===== src/rtl/timer_pkg.sv =====
// Shared types for the multi-channel timer.
//
// tmr_state_t : channel run state (IDLE / ACTIVE)
// tmr_mode_t  : behaviour on expiry (ONE_SHOT stops, PERIODIC reloads)
package timer_pkg;

    typedef enum logic {IDLE, ACTIVE} tmr_state_t;
    typedef enum logic {ONE_SHOT, PERIODIC} tmr_mode_t;

endpackage


===== src/rtl/timer_channel.sv =====
// One timer channel: counts prescaler ticks from a start event until it has
// seen 'target' ticks, then raises a registered one-cycle done pulse.
//
// Ports:
//   clk, rst    : clock, asynchronous active-high reset
//   tick        : time-unit tick from the shared prescaler
//   start       : load target/mode and (re)start counting
//   target      : number of ticks to expiry (0 means 2^DW via wrap)
//   periodic    : mode captured at start, 1 = reload on expiry
//   clr         : stop the channel without a done pulse
//   done        : registered expiry pulse
//   done_next   : value done will take after the next clock edge
//   active      : channel is ACTIVE
module timer_channel
    import timer_pkg::*;
#(
    parameter int DW = 16
) (
    input  logic          clk,
    input  logic          rst,
    input  logic          tick,
    input  logic          start,
    input  logic [DW-1:0] target,
    input  logic          periodic,
    input  logic          clr,
    output logic          done,
    output logic          done_next,
    output logic          active
);

    tmr_state_t    state;
    tmr_mode_t     mode;
    logic [DW-1:0] tgt;
    logic [DW-1:0] cnt;
    logic [DW-1:0] cnt_inc;

    // Expiry is only honoured when neither clr nor start claims the cycle,
    // so a coinciding clear or retrigger swallows the done pulse.
    always_comb begin
        cnt_inc   = cnt + DW'(1);
        done_next = 1'b0;
        if (!clr && !start && tick && (state == ACTIVE) && (cnt_inc == tgt)) begin
            done_next = 1'b1;
        end
    end

    // Channel state: clr has priority over start, start over tick.
    always_ff @(posedge clk or posedge rst) begin
        if (rst) begin
            state <= IDLE;
            mode  <= ONE_SHOT;
            tgt   <= '0;
            cnt   <= '0;
            done  <= 1'b0;
        end else begin
            done <= done_next;
            if (clr) begin
                if (state == ACTIVE) begin
                    state <= IDLE;
                    cnt   <= '0;
                end
            end else if (start) begin
                tgt   <= target;
                mode  <= periodic ? PERIODIC : ONE_SHOT;
                cnt   <= '0;
                state <= ACTIVE;
            end else if (tick && (state == ACTIVE)) begin
                if (done_next) begin
                    cnt <= '0;
                    if (mode == ONE_SHOT) begin
                        state <= IDLE;
                    end
                end else begin
                    cnt <= cnt_inc;
                end
            end
        end
    end

    assign active = (state == ACTIVE);

endmodule


===== src/rtl/multi_timer.sv =====
// Multi-channel timer: a shared enable-driven prescaler produces the
// time-unit tick consumed by NCH independent timer channels.
//
// Ports:
//   clk, rst    : clock, asynchronous active-high reset
//   en_i        : base time-unit enable strobes
//   prescale_i  : tick every (prescale_i+1) en_i strobes
//   start_i     : per-channel load-and-start / retrigger
//   target_i    : per-channel target, channel k in [k*DW +: DW]
//   periodic_i  : per-channel mode at start (1 = periodic)
//   clr_i       : per-channel stop/clear
//   done_o      : per-channel registered expiry pulse
//   active_o    : per-channel ACTIVE flag
//   irq_o       : registered OR of the done pulses, aligned with done_o
module multi_timer
    import timer_pkg::*;
#(
    parameter int NCH = 4,
    parameter int DW  = 16,
    parameter int PW  = 8
) (
    input  logic            clk,
    input  logic            rst,
    input  logic            en_i,
    input  logic [PW-1:0]   prescale_i,
    input  logic [NCH-1:0]  start_i,
    input  logic [NCH*DW-1:0] target_i,
    input  logic [NCH-1:0]  periodic_i,
    input  logic [NCH-1:0]  clr_i,
    output logic [NCH-1:0]  done_o,
    output logic [NCH-1:0]  active_o,
    output logic            irq_o
);

    logic [PW-1:0]  pre_cnt;
    logic           tick;
    logic [NCH-1:0] done_next;

    // Using >= rather than == lets the divider recover immediately if
    // prescale_i is lowered below the current count.
    assign tick = en_i && (pre_cnt >= prescale_i);

    // Prescaler advances only on enable strobes.
    always_ff @(posedge clk or posedge rst) begin
        if (rst) begin
            pre_cnt <= '0;
        end else if (en_i) begin
            pre_cnt <= tick ? '0 : pre_cnt + PW'(1);
        end
    end

    for (genvar k = 0; k < NCH; k++) begin : g_ch
        timer_channel #(
            .DW(DW)
        ) u_ch (
            .clk       (clk),
            .rst       (rst),
            .tick      (tick),
            .start     (start_i[k]),
            .target    (target_i[k*DW +: DW]),
            .periodic  (periodic_i[k]),
            .clr       (clr_i[k]),
            .done      (done_o[k]),
            .done_next (done_next[k]),
            .active    (active_o[k])
        );
    end

    // Built from the channels' next done values so it lines up with done_o.
    always_ff @(posedge clk or posedge rst) begin
        if (rst) begin
            irq_o <= 1'b0;
        end else begin
            irq_o <= |done_next;
        end
    end

endmodule

===== config.mk =====
export PLATFORM = ihp-sg13g2
export DESIGN_NAME = multi_timer
export DESIGN_NICKNAME = d
export VERILOG_FILES = /design/src/rtl/timer_pkg.sv /design/src/rtl/timer_channel.sv /design/src/rtl/multi_timer.sv
export SDC_FILE = /design/constraint.sdc
export NUM_CORES = 1
export LEC_CHECK = 0
export BUFFER_PORTS_ARGS = -buffer_cell sg13g2_buf_2
export CORE_MARGIN = 24
export CORE_UTILIZATION = 60
export DETAILED_ROUTE_END_ITERATION = 10
export PLACE_DENSITY = 0.85
export SYNTH_ARGS = -nofsm -noshare
export SYNTH_HDL_FRONTEND = slang
export SYNTH_SLANG_ARGS = --single-unit

===== constraint.sdc =====
create_clock -name clk -period 8.6 [get_ports clk]
set_input_delay 0.43 -clock clk [delete_from_list [all_inputs] [get_ports clk]]
set_output_delay 0.43 -clock clk [all_outputs]
set_load 0.02 [all_outputs]

==> results_dict.tcl, run 1 <==
set metrics [dict create \
    status "finished, violations left" \
    violations "max-fanout violations" \
    postPlaceCellArea_um2 17500 \
    maxCapViolations 0 \
    synth_ff_type "dfrbpq_1" \
    vias_per_cell 6.78 \
    synth_area_um2 17400 \
    cp.required_ns 8.85 \
    synth.area.mux_share_pct 8.26 \
    hold_viol 0 \
    gp_congestion 0.511 \
    ctsResizeCount 0 \
    drv_fanout 1 \
    p_seq_share_pct 51.4 \
    grt_pass1_wl_um 51100 \
    cpMaxStageDelayCell "nor4_2" \
    taps 0 \
    synth-seq-cells 149 \
    cts.path.max_buffers 3 \
    rsz0062_at_grt "false" \
    antennaDiodeCount 0 \
    grt_overflow 0 \
    vias 8144 \
    holdBufCountCts 0 \
    hp-class "input pin to register" \
    holdWs_ns 0.201 \
    cpPeakStageDelay_ns 0.40 \
    ir_worst_vdd_v 0.00222 \
    die_w_um 218 \
    final_common_cell "dfrbpq_1" \
    power_report.internal_total_mw 1.66 \
    synthSimpleGateAreaFrac_pct 24.7 \
    synth.avg_cell_area_um2 15.9 \
    dpl.hpwl_um 24100 \
    initial_core_util_pct 61.4 \
    pre_cts_ws_ns 6.17 \
    end_kind "register" \
    ys_types 34 \
    rows 44 \
    track_usage_pct 8.90 \
    wl_metal2_um 17300 \
    fmax_mhz 431 \
    max-slew-margin-rel_pct 85.6 \
    drive_above_1_share_pct 12.8 \
    start_kind "register" \
    path_max_fanout 8 \
    final.min_clock_period_ns 2.32 \
    die_area_um2 47600 \
    switching_share_pct 18.7 \
    insertion_delay_ns 0.39 \
    grt_max_degree 17 \
    port-buffer-count 95 \
    drcViolationCount 0 \
    finalSetupTns_ns 0 \
    worstRegToRegCells 10 \
    fin_total_pwr_mw 2.05 \
    worst_pin_slew_ns 0.361 \
    syn_inst 1092 \
    cts_tree "done" \
    power_frac_comb_pct 9.2 \
    antenna_found_initial 0 \
    critical_path_buf_inv_count 2 \
    synth_compound_area_share_pct 10.9 \
    cts.clk_slew.worst_paths_ns 0.03 \
    min_path_cells 2 \
    route.metal4.wl_um 1310 \
    final_cell_mix "149 x dfrbpq_1, 95 x buf_2, 85 x nand2_1" \
    drt-initial-drc-count 498 \
    dpl.cell_count 1142 \
    ys_warn_count 1 \
    cts_buffers 49 \
    synth-xor-area-share_pct 5.18 \
    ios 96 \
    wire_per_inst_um 26.8 \
    synth_nets 1179 \
    fin_nets 1280 \
    seq_area_frac_synth_pct 42.0 \
    skew_ns 0.0255 \
    synthToLayoutAreaGrowth_pct 9.56 \
    setup_ws_ns 6.28 \
    path_depth 10 \
    final_cells 1202 \
    grt_pass1_vias 7985 \
    synth_comb_area_leader "simple AND/OR/NAND/NOR gates" \
    cts_setup_buffers 0 \
    finalSetupViolations 0 \
    wl_metal3_um 13600 \
    leakage_nw 703 \
    crit_arrival_ns 2.57 \
    post-route-util_pct 67.3 \
    crit_family "simple AND/OR/NAND/NOR gates" \
    postRouteAntennaNets 0 \
    power.switching_uw 383 \
    crit_chain "nand3_1 > nor4_2 > and4_1 > o21ai_1 > a22oi_1 > a21o_1 > buf_1 > buf_1 > o21ai_1 > a21o_1" \
    core_um2 28300 \
    dr.pass1.iters 5 \
    stdcell_area_um2 19000 \
    worst-setup-path-type "register to register" \
    die_height_um 218 \
    power_density_nw_per_um2 108 \
    routed_wl_um 32200 \
    htree_levels 5 \
    cts_root_buf "buf_8" \
    p_clk_share_pct 39.4 \
    min_period_over_period_pct 27.0 \
    cts.sinks 149 \
    drv_slew 0 \
]
-- routing by layer --
layer	part of all wire [%]	up-vias	GRT usage, %
Metal4	4.0	4	0.0735
Metal5	0.022	-	0
Metal2	54	3712	23.5
Metal1	-	4134	-
Metal3	42	294	13.1
-- worst register-to-register path: stages, from the launching register on --
cell      delay [ns]
dfrbpq_1        0.25
nand3_1         0.30
nor4_2          0.40
and4_1          0.24
o21ai_1         0.10
a22oi_1         0.13
a21o_1          0.23
buf_1           0.18
buf_1           0.16
o21ai_1         0.09
a21o_1          0.13
-- logic make-up after synthesis --
kind of cell | Yosys count
xor gates and xnor gates | 62
buffers and inverters | 164
muxes | 79
DFF | 149
and+or+nand+nor | 452
AOI/OAI and AO/OA | 186
-- synth_stat cells (19+ instances only) --
cell type / n / share of area, %
xor2_1: 23 / 1.9
a22oi_1: 27 / 1.7
nand4_1: 35 / 2.2
o21ai_1: 81 / 4.2
nor4_1: 27 / 1.7
nand3_1: 57 / 3.0
nor3_1: 36 / 1.9
mux2_1: 79 / 8.3
inv_1: 44 / 1.4
and2_1: 28 / 1.5
nand2b_1: 21 / 1.1
nand2_1: 85 / 3.6
a21oi_1: 43 / 2.2
dfrbpq_1: 149 / 42
buf_1: 72 / 3.0
a21o_1: 19 / 1.4
nor2_1: 50 / 2.1
xnor2_1: 39 / 3.3
buf_8: 22 / 3.0
buf_2: 20 / 1.0
nor2b_1: 33 / 1.7
-- layout make-up --
| cell class | count | area [um^2] |
|---|---|---|
| multi-input combinational | 779 | 8510 |
| clock buffer | 49 | 1500 |
| clock inverter | 11 | 59.9 |
| sequential | 149 | 7300 |
| timing repair buffer | 170 | 1410 |
| inverter | 44 | 240 |
| fill | 1321 | 9240 |
-- power groups by stage --
stage | combinational (mW) | sequential [mW] | clock (mW)
after floorplan | 0.149 | 1.05 | 0
after global placement | 0.180 | 1.06 | 0
after detailed placement | 0.187 | 1.06 | 0
after CTS | 0.188 | 1.05 | 0.807
after global routing | 0.209 | 1.06 | 0.844
final | 0.189 | 1.05 | 0.805
-- state kept, by name (all words and copies together) (netlist names) --
register / count
pre_cnt: 8
g_ch.u_ch.mode: 4
g_ch.u_ch.cnt: 64
g_ch.u_ch.done: 4
irq_o: 1
g_ch.u_ch.active: 4
g_ch.u_ch.tgt: 64
-- worst paths after layout --
check / start / end / slack [ns]
hold / removal: clr_i[3] / g_ch[3].u_ch.active / 0.20
setup / recovery: g_ch[2].u_ch.cnt[1] / g_ch[2].u_ch.cnt[5] / 6.28
max in group asynchronous: rst / g_ch[3].u_ch.tgt[7] / 7.15
setup reg to reg: g_ch[2].u_ch.cnt[1] / g_ch[2].u_ch.cnt[5] / 6.28
hold reg to reg: g_ch[2].u_ch.cnt[9] / g_ch[2].u_ch.cnt[9] / 0.31
min in group asynchronous: rst / g_ch[1].u_ch.cnt[10] / 0.43
Power figures use the tool's default switching activity.
==> inputs of run 2 (changes only) <==
--- a/config.mk
+++ b/config.mk
@@ -5,11 +5,12 @@
 export SDC_FILE = /design/constraint.sdc
 export NUM_CORES = 1
 export LEC_CHECK = 0
+export ABC_AREA = 1
 export BUFFER_PORTS_ARGS = -buffer_cell sg13g2_buf_2
 export CORE_MARGIN = 24
 export CORE_UTILIZATION = 60
 export DETAILED_ROUTE_END_ITERATION = 10
-export PLACE_DENSITY = 0.85
+export PLACE_DENSITY = 0.86
 export SYNTH_ARGS = -nofsm -noshare
 export SYNTH_HDL_FRONTEND = slang
 export SYNTH_SLANG_ARGS = --single-unit
==> constraint.sdc (replaced) <==
create_clock -name clk -period 2.19 [get_ports clk]
set_input_delay 0.1095 -clock clk [delete_from_list [all_inputs] [get_ports clk]]
set_output_delay 0.1095 -clock clk [all_outputs]
set_load 0.02 [all_outputs]
==> run 2 against run 1 <==
Net effect: clock skew decreased by 0.016 ns; critical path depth increased by 6; largest cell class is now sequential cells; count of clock-buffer cells in the layout did not move; final area is 3.6% higher; fmax grew 6.5%; sequential power increased to 3.9 times the previous value; die area down 7.8%; sequential share of layout area is 1.3 points lower; the flow still finishes with violations (max-fanout violations); critical path type unchanged; global-route usage rose by 0.67 points; via count is 1.2% higher; cell count rose by 14%.
==> results_dict.tcl, run 2 <==
set metrics [dict create \
    pre_cts_ws_ns -0.0115 \
    synthToLayoutAreaGrowth_pct 26.1 \
    status "finished, violations left" \
    wl_metal3_um 13200 \
    drv_fanout 1 \
    routed_wl_um 33100 \
    largestRegisters "g_ch.u_ch.cnt x64, g_ch.u_ch.tgt x64, pre_cnt x8" \
    grt_pass1_wl_um 50500 \
    crit_chain "nand3_1 > nor3_2 > nand3_1 > nor3_2 > nand4_1 > buf_2 > nor2_2 > nand3_1 > buf_4 > nand3_1 > nand2_1 > nor2_1 > nand3_1 > buf_4 > nand3_1 > nand2_2" \
    cts_buffers 49 \
    fin_nets 1452 \
    maxCapViolations 0 \
    synth.area.mux_share_pct 4.30 \
    cts.path.max_buffers 3 \
    violations "max-fanout violations" \
    die_height_um 209 \
    ios 96 \
    vias 8241 \
    max-slew-margin-rel_pct 86.1 \
    crit_arrival_ns 2.44 \
    port-buffer-count 95 \
    htree_levels 5 \
    yosys.cell_count.top_type "nand2_1" \
    start_kind "register" \
    cts.sinks 149 \
    antenna_found_initial 0 \
    seq_area_frac_synth_pct 46.7 \
    finalSetupTns_ns 0 \
    synth-seq-cells 149 \
    die_w_um 209 \
    hp-class "input pin to register" \
    cpPeakStageDelay_ns 0.20 \
    drive_above_1_share_pct 14.7 \
    synthSimpleGateAreaFrac_pct 31.7 \
    finalSetupViolations 0 \
    antennaDiodeCount 0 \
    hold_viol 0 \
    dpl.hpwl_um 21400 \
    stdcell_area_um2 19700 \
    synth.avg_cell_area_um2 14.5 \
    rows 42 \
    synth_area_um2 15600 \
    dpl.cell_count 1210 \
    path_max_fanout 8 \
    worst_pin_slew_ns 0.349 \
    path_common_cell "nand3_1" \
    grt_overflow 0 \
    cp.required_ns 2.44 \
    yosysTopAreaCellShare_pct 46.7 \
    vias_per_cell 6.00 \
    track_usage_pct 9.57 \
    cpMaxStageDelayCell "dfrbpq_2" \
    ys_types 27 \
    synth_nets 1168 \
    wire_per_inst_um 24.1 \
    cts_tree "done" \
    cts_root_buf "buf_8" \
    skew_ns 0.00963 \
    synth_ff_type "dfrbpq_1" \
    synth_compound_area_share_pct 3.55 \
    taps 0 \
    grt_max_degree 17 \
    grt_pass1_vias 7873 \
    insertion_delay_ns 0.37 \
    postPlaceCellArea_um2 16600 \
    fmax_mhz 458 \
    gp_congestion 0.517 \
    initial_core_util_pct 61.0 \
    syn_inst 1081 \
    postRouteAntennaNets 0 \
    worst-setup-path-type "register to register" \
    min_period_over_period_pct 99.6 \
    route.metal4.wl_um 2280 \
    final_cells 1374 \
    drt-initial-drc-count 515 \
    synthTopCellsByCount "259 x nand2_1, 149 x dfrbpq_1, 135 x nor2_1, 124 x nand3_1, 101 x inv_1" \
    min_path_cells 4 \
    worstRegToRegCells 16 \
    final_common_cell "nand2_1" \
    holdWs_ns 0.0416 \
    final_cell_mix "253 x nand2_1, 144 x dfrbpq_1, 130 x nor2_1" \
    synth_largest_area_cell "dfrbpq_1" \
    synth_area_leaders "dfrbpq_1 47%, nand2_1 12%, nand3_1 7.2%, nor2_1 6.3%, xnor2_1 5.3%" \
    cts.clk_slew.worst_paths_ns 0.03 \
    ys_warn_count 1 \
    drv_slew 0 \
    power_density_nw_per_um2 403 \
    synth-xor-area-share_pct 6.69 \
    dr.pass1.iters 5 \
    leakage_nw 545 \
    final.min_clock_period_ns 2.18 \
    die_area_um2 43800 \
    core_um2 25600 \
    setup_ws_ns 0.00887 \
    wl_metal2_um 17600 \
    drcViolationCount 0 \
    synth_comb_area_leader "simple AND/OR/NAND/NOR gates" \
    ir_worst_vdd_v 0.00576 \
    end_kind "register" \
]
run 2: changes by cell type in the layout (fill, tap and decap cells not counted), moves of 21 or more:
cell and delta:
nor4_1 -27, nand2_1 +168, o21ai_1 -62, nor2b_1 -23
nand4_1 -26, inv_1 +56, mux2_1 -42, a22oi_1 -21
and2_1 -24, nand3_1 +67, dlygate4sd3_1 +77, nor2_1 +80
buf_1 +24
run 2: timing repair:
item                                    4_1_cts  5_1_grt
gates resized for setup                       0       34
hold buffers                                 77        0
pin swaps                                     2       21
hold endpoints to repair                     75        0
setup buffers                                 3       24
endpoints found under the setup margin       21       67
gates cloned                                  0        0
run 2: metal layers:
layer / vias to the layer above / track usage (%) / share of wire [%]
Metal1: 4127 / - / -
Metal2: 3702 / 25.7 / 53
Metal3: 408 / 13.7 / 40
Metal4: 4 / 0.248 / 6.9
Metal5: - / 0 / 0.024
run 2: kinds of logic (layout without fill, tap and decap cells):
family,Yosys count,in the layout
simple gates,612,612
buf+inv,151,444
flops,149,149
xor+xnor,72,72
compound gates,60,60
mux,37,37
run 2: cell type report:
type                    count  area [um^2]
clock buffers              49         1500
clock inverters            11         59.9
fillers                   954         5900
inverters                 101          552
multi-input cells         781         7290
flip-flops and latches    149         7310
repair buffers            283         2980
run 2: worst paths after layout:
check | from | to | slack, ns
worst min register to register | g_ch[0].u_ch.cnt[15] | g_ch[0].u_ch.cnt[15] | 0.29
worst max-delay path | g_ch[2].u_ch.cnt[1] | g_ch[2].u_ch.cnt[10] | 0.009
min in group asynchronous | rst | g_ch[0].u_ch.cnt[10] | 0.40
worst min-delay path | start_i[1] | g_ch[1].u_ch.cnt[13] | 0.04
max in group asynchronous | rst | g_ch[2].u_ch.tgt[0] | 1.03
worst max register to register | g_ch[2].u_ch.cnt[1] | g_ch[2].u_ch.cnt[10] | 0.009
run 2: per-stage QoR:
step / power, mW / util (%)
after floorplan: 4.52 / -
after global placement: 4.67 / 64.6
after detailed placement: 4.69 / 64.6
after CTS: 7.91 / 75.8
after global routing: 8.17 / 76.9
final: 7.94 / 76.9
run 2: worst max-delay path: cells and delay by family, from the launching register on:
kind                   cells  cell delay (ns)
buffers and inverters      3             0.40
and+or+nand+nor           13             1.49
DFF                        1             0.20
run 2: where the power goes:
group | switching, mW | total [mW] | internal, mW
clock network | 0.969 | 3.15 | 2.18
registers | 0.117 | 4.08 | 3.96
logic | 0.352 | 0.709 | 0.357
total | 1.44 | 7.94 | 6.50
==> inputs of run 3 (changes only) <==
==> constraint.sdc (replaced) <==
create_clock -name clk -period 2.7 [get_ports clk]
set_input_delay 0.135 -clock clk [delete_from_list [all_inputs] [get_ports clk]]
set_output_delay 0.135 -clock clk [all_outputs]
set_load 0.02 [all_outputs]
==> run 3 against run 2 <==
Net effect: the flow still finishes with violations (max-fanout violations); fmax is 9.4% lower; cell count decreased by 2.6%; critical path depth stayed put; register-to-register slack better by 0.28 ns; clock power shrank 19%; hold slack lost 0.010 ns; sequential power down 19%; count of clock-buffer cells in the layout did not move; critical endpoint is now g_ch[3].u_ch.cnt[5]; largest power group unchanged; highest routed layer unchanged.
==> results_dict.tcl, run 3 (same netlist as run 2, synthesis figures left out) <==
set metrics [dict create \
    status "finished, violations left" \
    violations "max-fanout violations" \
    drive_above_1_share_pct 12.9 \
    finalSetupTns_ns 0 \
    start_kind "register" \
    dr.pass1.iters 7 \
    dpl.hpwl_um 21600 \
    antennaDiodeCount 0 \
    drcViolationCount 0 \
    final_cell_mix "259 x nand2_1, 149 x dfrbpq_1, 135 x nor2_1" \
    drv_fanout 1 \
    fin_nets 1416 \
    worst_pin_slew_ns 0.325 \
    final_cells 1338 \
    grt_max_degree 17 \
    pre_cts_ws_ns 0.137 \
    holdWs_ns 0.0315 \
    die_height_um 209 \
    wire_per_inst_um 24.1 \
    fin_total_pwr_mw 6.43 \
    critical_path_buf_inv_count 3 \
    cts.sinks 149 \
    crit_family "simple AND/OR/NAND/NOR gates" \
    htree_levels 5 \
    hp-class "input pin to asynchronous set/reset pin" \
    insertion_delay_ns 0.37 \
    crit_chain "nand3_1 > nor3_2 > nand3_1 > nor3_2 > nand4_1 > buf_2 > nor2_1 > nand3_1 > nand2_1 > nand3_1 > nand2_1 > nand3_1 > buf_4 > buf_1 > nand3_1 > nand2_1" \
    leakage_nw 555 \
    grt_pass1_wl_um 51400 \
    crit_arrival_ns 2.65 \
    postPlaceCellArea_um2 16400 \
    fillCellCount 1012 \
    setup_ws_ns 0.292 \
    drt-initial-drc-count 410 \
    cp.required_ns 2.94 \
    grt_overflow 0 \
    stdcell_area_um2 19300 \
    min_period_over_period_pct 89.2 \
    cpMaxStageDelayCell "dfrbpq_1" \
    largestRegisters "g_ch.u_ch.cnt x64, g_ch.u_ch.tgt x64, pre_cnt x8" \
    port-buffer-count 95 \
    drv_slew 0 \
    gp_congestion 0.514 \
    cts.path.max_buffers 3 \
    power_density_nw_per_um2 333 \
    skew_ns 0.00685 \
    grt_pass1_vias 7938 \
    worst-setup-path-type "register to register" \
    postRouteAntennaNets 0 \
    vias_per_cell 6.00 \
    ios 96 \
    fmax_mhz 415 \
    vias 8030 \
    end_kind "register" \
    routed_wl_um 32200 \
    final_common_cell "nand2_1" \
    path_max_fanout 6 \
    ir_worst_vdd_v 0.00715 \
    cts_root_buf "buf_8" \
    core_um2 25600 \
    cts_buffers 49 \
    synthToLayoutAreaGrowth_pct 23.6 \
    rows 42 \
    dpl.cell_count 1196 \
    cts_tree "done" \
    rsz0062_at_grt "false" \
    taps 0 \
    post-route-util_pct 75.4 \
    initial_core_util_pct 61.0 \
    path_common_cell "nand3_1" \
    cpPeakStageDelay_ns 0.24 \
    track_usage_pct 9.79 \
    die_w_um 209 \
    hold_viol 0 \
    reg2reg_slack_ns 0.29 \
    final.min_clock_period_ns 2.41 \
    finalSetupViolations 0 \
    die_area_um2 43800 \
    maxCapViolations 0 \
    ctsResizeCount 0 \
    max-slew-margin-rel_pct 87.0 \
    antenna_found_initial 0 \
    cts.clk_slew.worst_paths_ns 0.03 \
]
## run 3: changes by cell type in the layout (fill, tap and decap cells not counted), moves of 4 or more
cell      previous run  this run
buf_1               99        74
buf_2              100        96
buf_4                7         1
dfrbpq_1           144       149
dfrbpq_2             5         0
nand2_1            253       259
nand2_2             21        15
nor2_1             130       135
nor2_2               6         1
## run 3: final timing paths
path                                       from              endpoint  depth (start not counted)
setup / recovery            g_ch[3].u_ch.cnt[0]   g_ch[3].u_ch.cnt[5]                         16
hold / removal                              rst     g_ch[3].u_ch.done                          2
setup reg to reg            g_ch[3].u_ch.cnt[0]   g_ch[3].u_ch.cnt[5]                         16
hold reg to reg            g_ch[0].u_ch.cnt[15]  g_ch[0].u_ch.cnt[15]                          2
max in group asynchronous                   rst  g_ch[1].u_ch.cnt[15]                          5
min in group clk                     start_i[3]   g_ch[3].u_ch.cnt[8]                          4
## run 3: area by class of cell
type	count	area, um^2	area share, %
Clock inverter	11	59.9	0.310
Timing Repair Buffer	247	2660	13.8
Multi-Input combinational cell	781	7230	37.4
Inverter	101	552	2.86
Sequential cell	149	7300	37.8
Clock buffer	49	1500	7.79
## run 3: what timing repair did
item | 4_1_cts | 5_1_grt
setup buffers | 0 | 6
hold endpoints to repair | 73 | 0
setup endpoints to repair | 0 | 18
hold buffers | 76 | 0
## run 3: routing by layer
metal / up-vias / track usage (%) / wire, um
Metal5: - / 0 / 2
Metal4: 2 / 0.604 / 1900
Metal3: 325 / 13.8 / 12700
Metal2: 3640 / 26.2 / 17600
Metal1: 4063 / - / -
## run 3: power breakdown
group / switching (mW) / internal, mW
combinational: 0.277 / 0.285
sequential: 0.0957 / 3.21
clock: 0.791 / 1.77
total: 1.16 / 5.26
## run 3: worst reg2reg max path: stages, from the launching register on
cell and delay, ns:
dfrbpq_1 0.24, nand3_1 0.18, nor3_2 0.18, nand3_1 0.17, nor3_2 0.19, nand4_1 0.18
buf_2 0.13, nor2_1 0.09, nand3_1 0.20, nand2_1 0.11, nand3_1 0.10, nand2_1 0.05
nand3_1 0.08, buf_4 0.10, buf_1 0.12, nand3_1 0.06, nand2_1 0.10
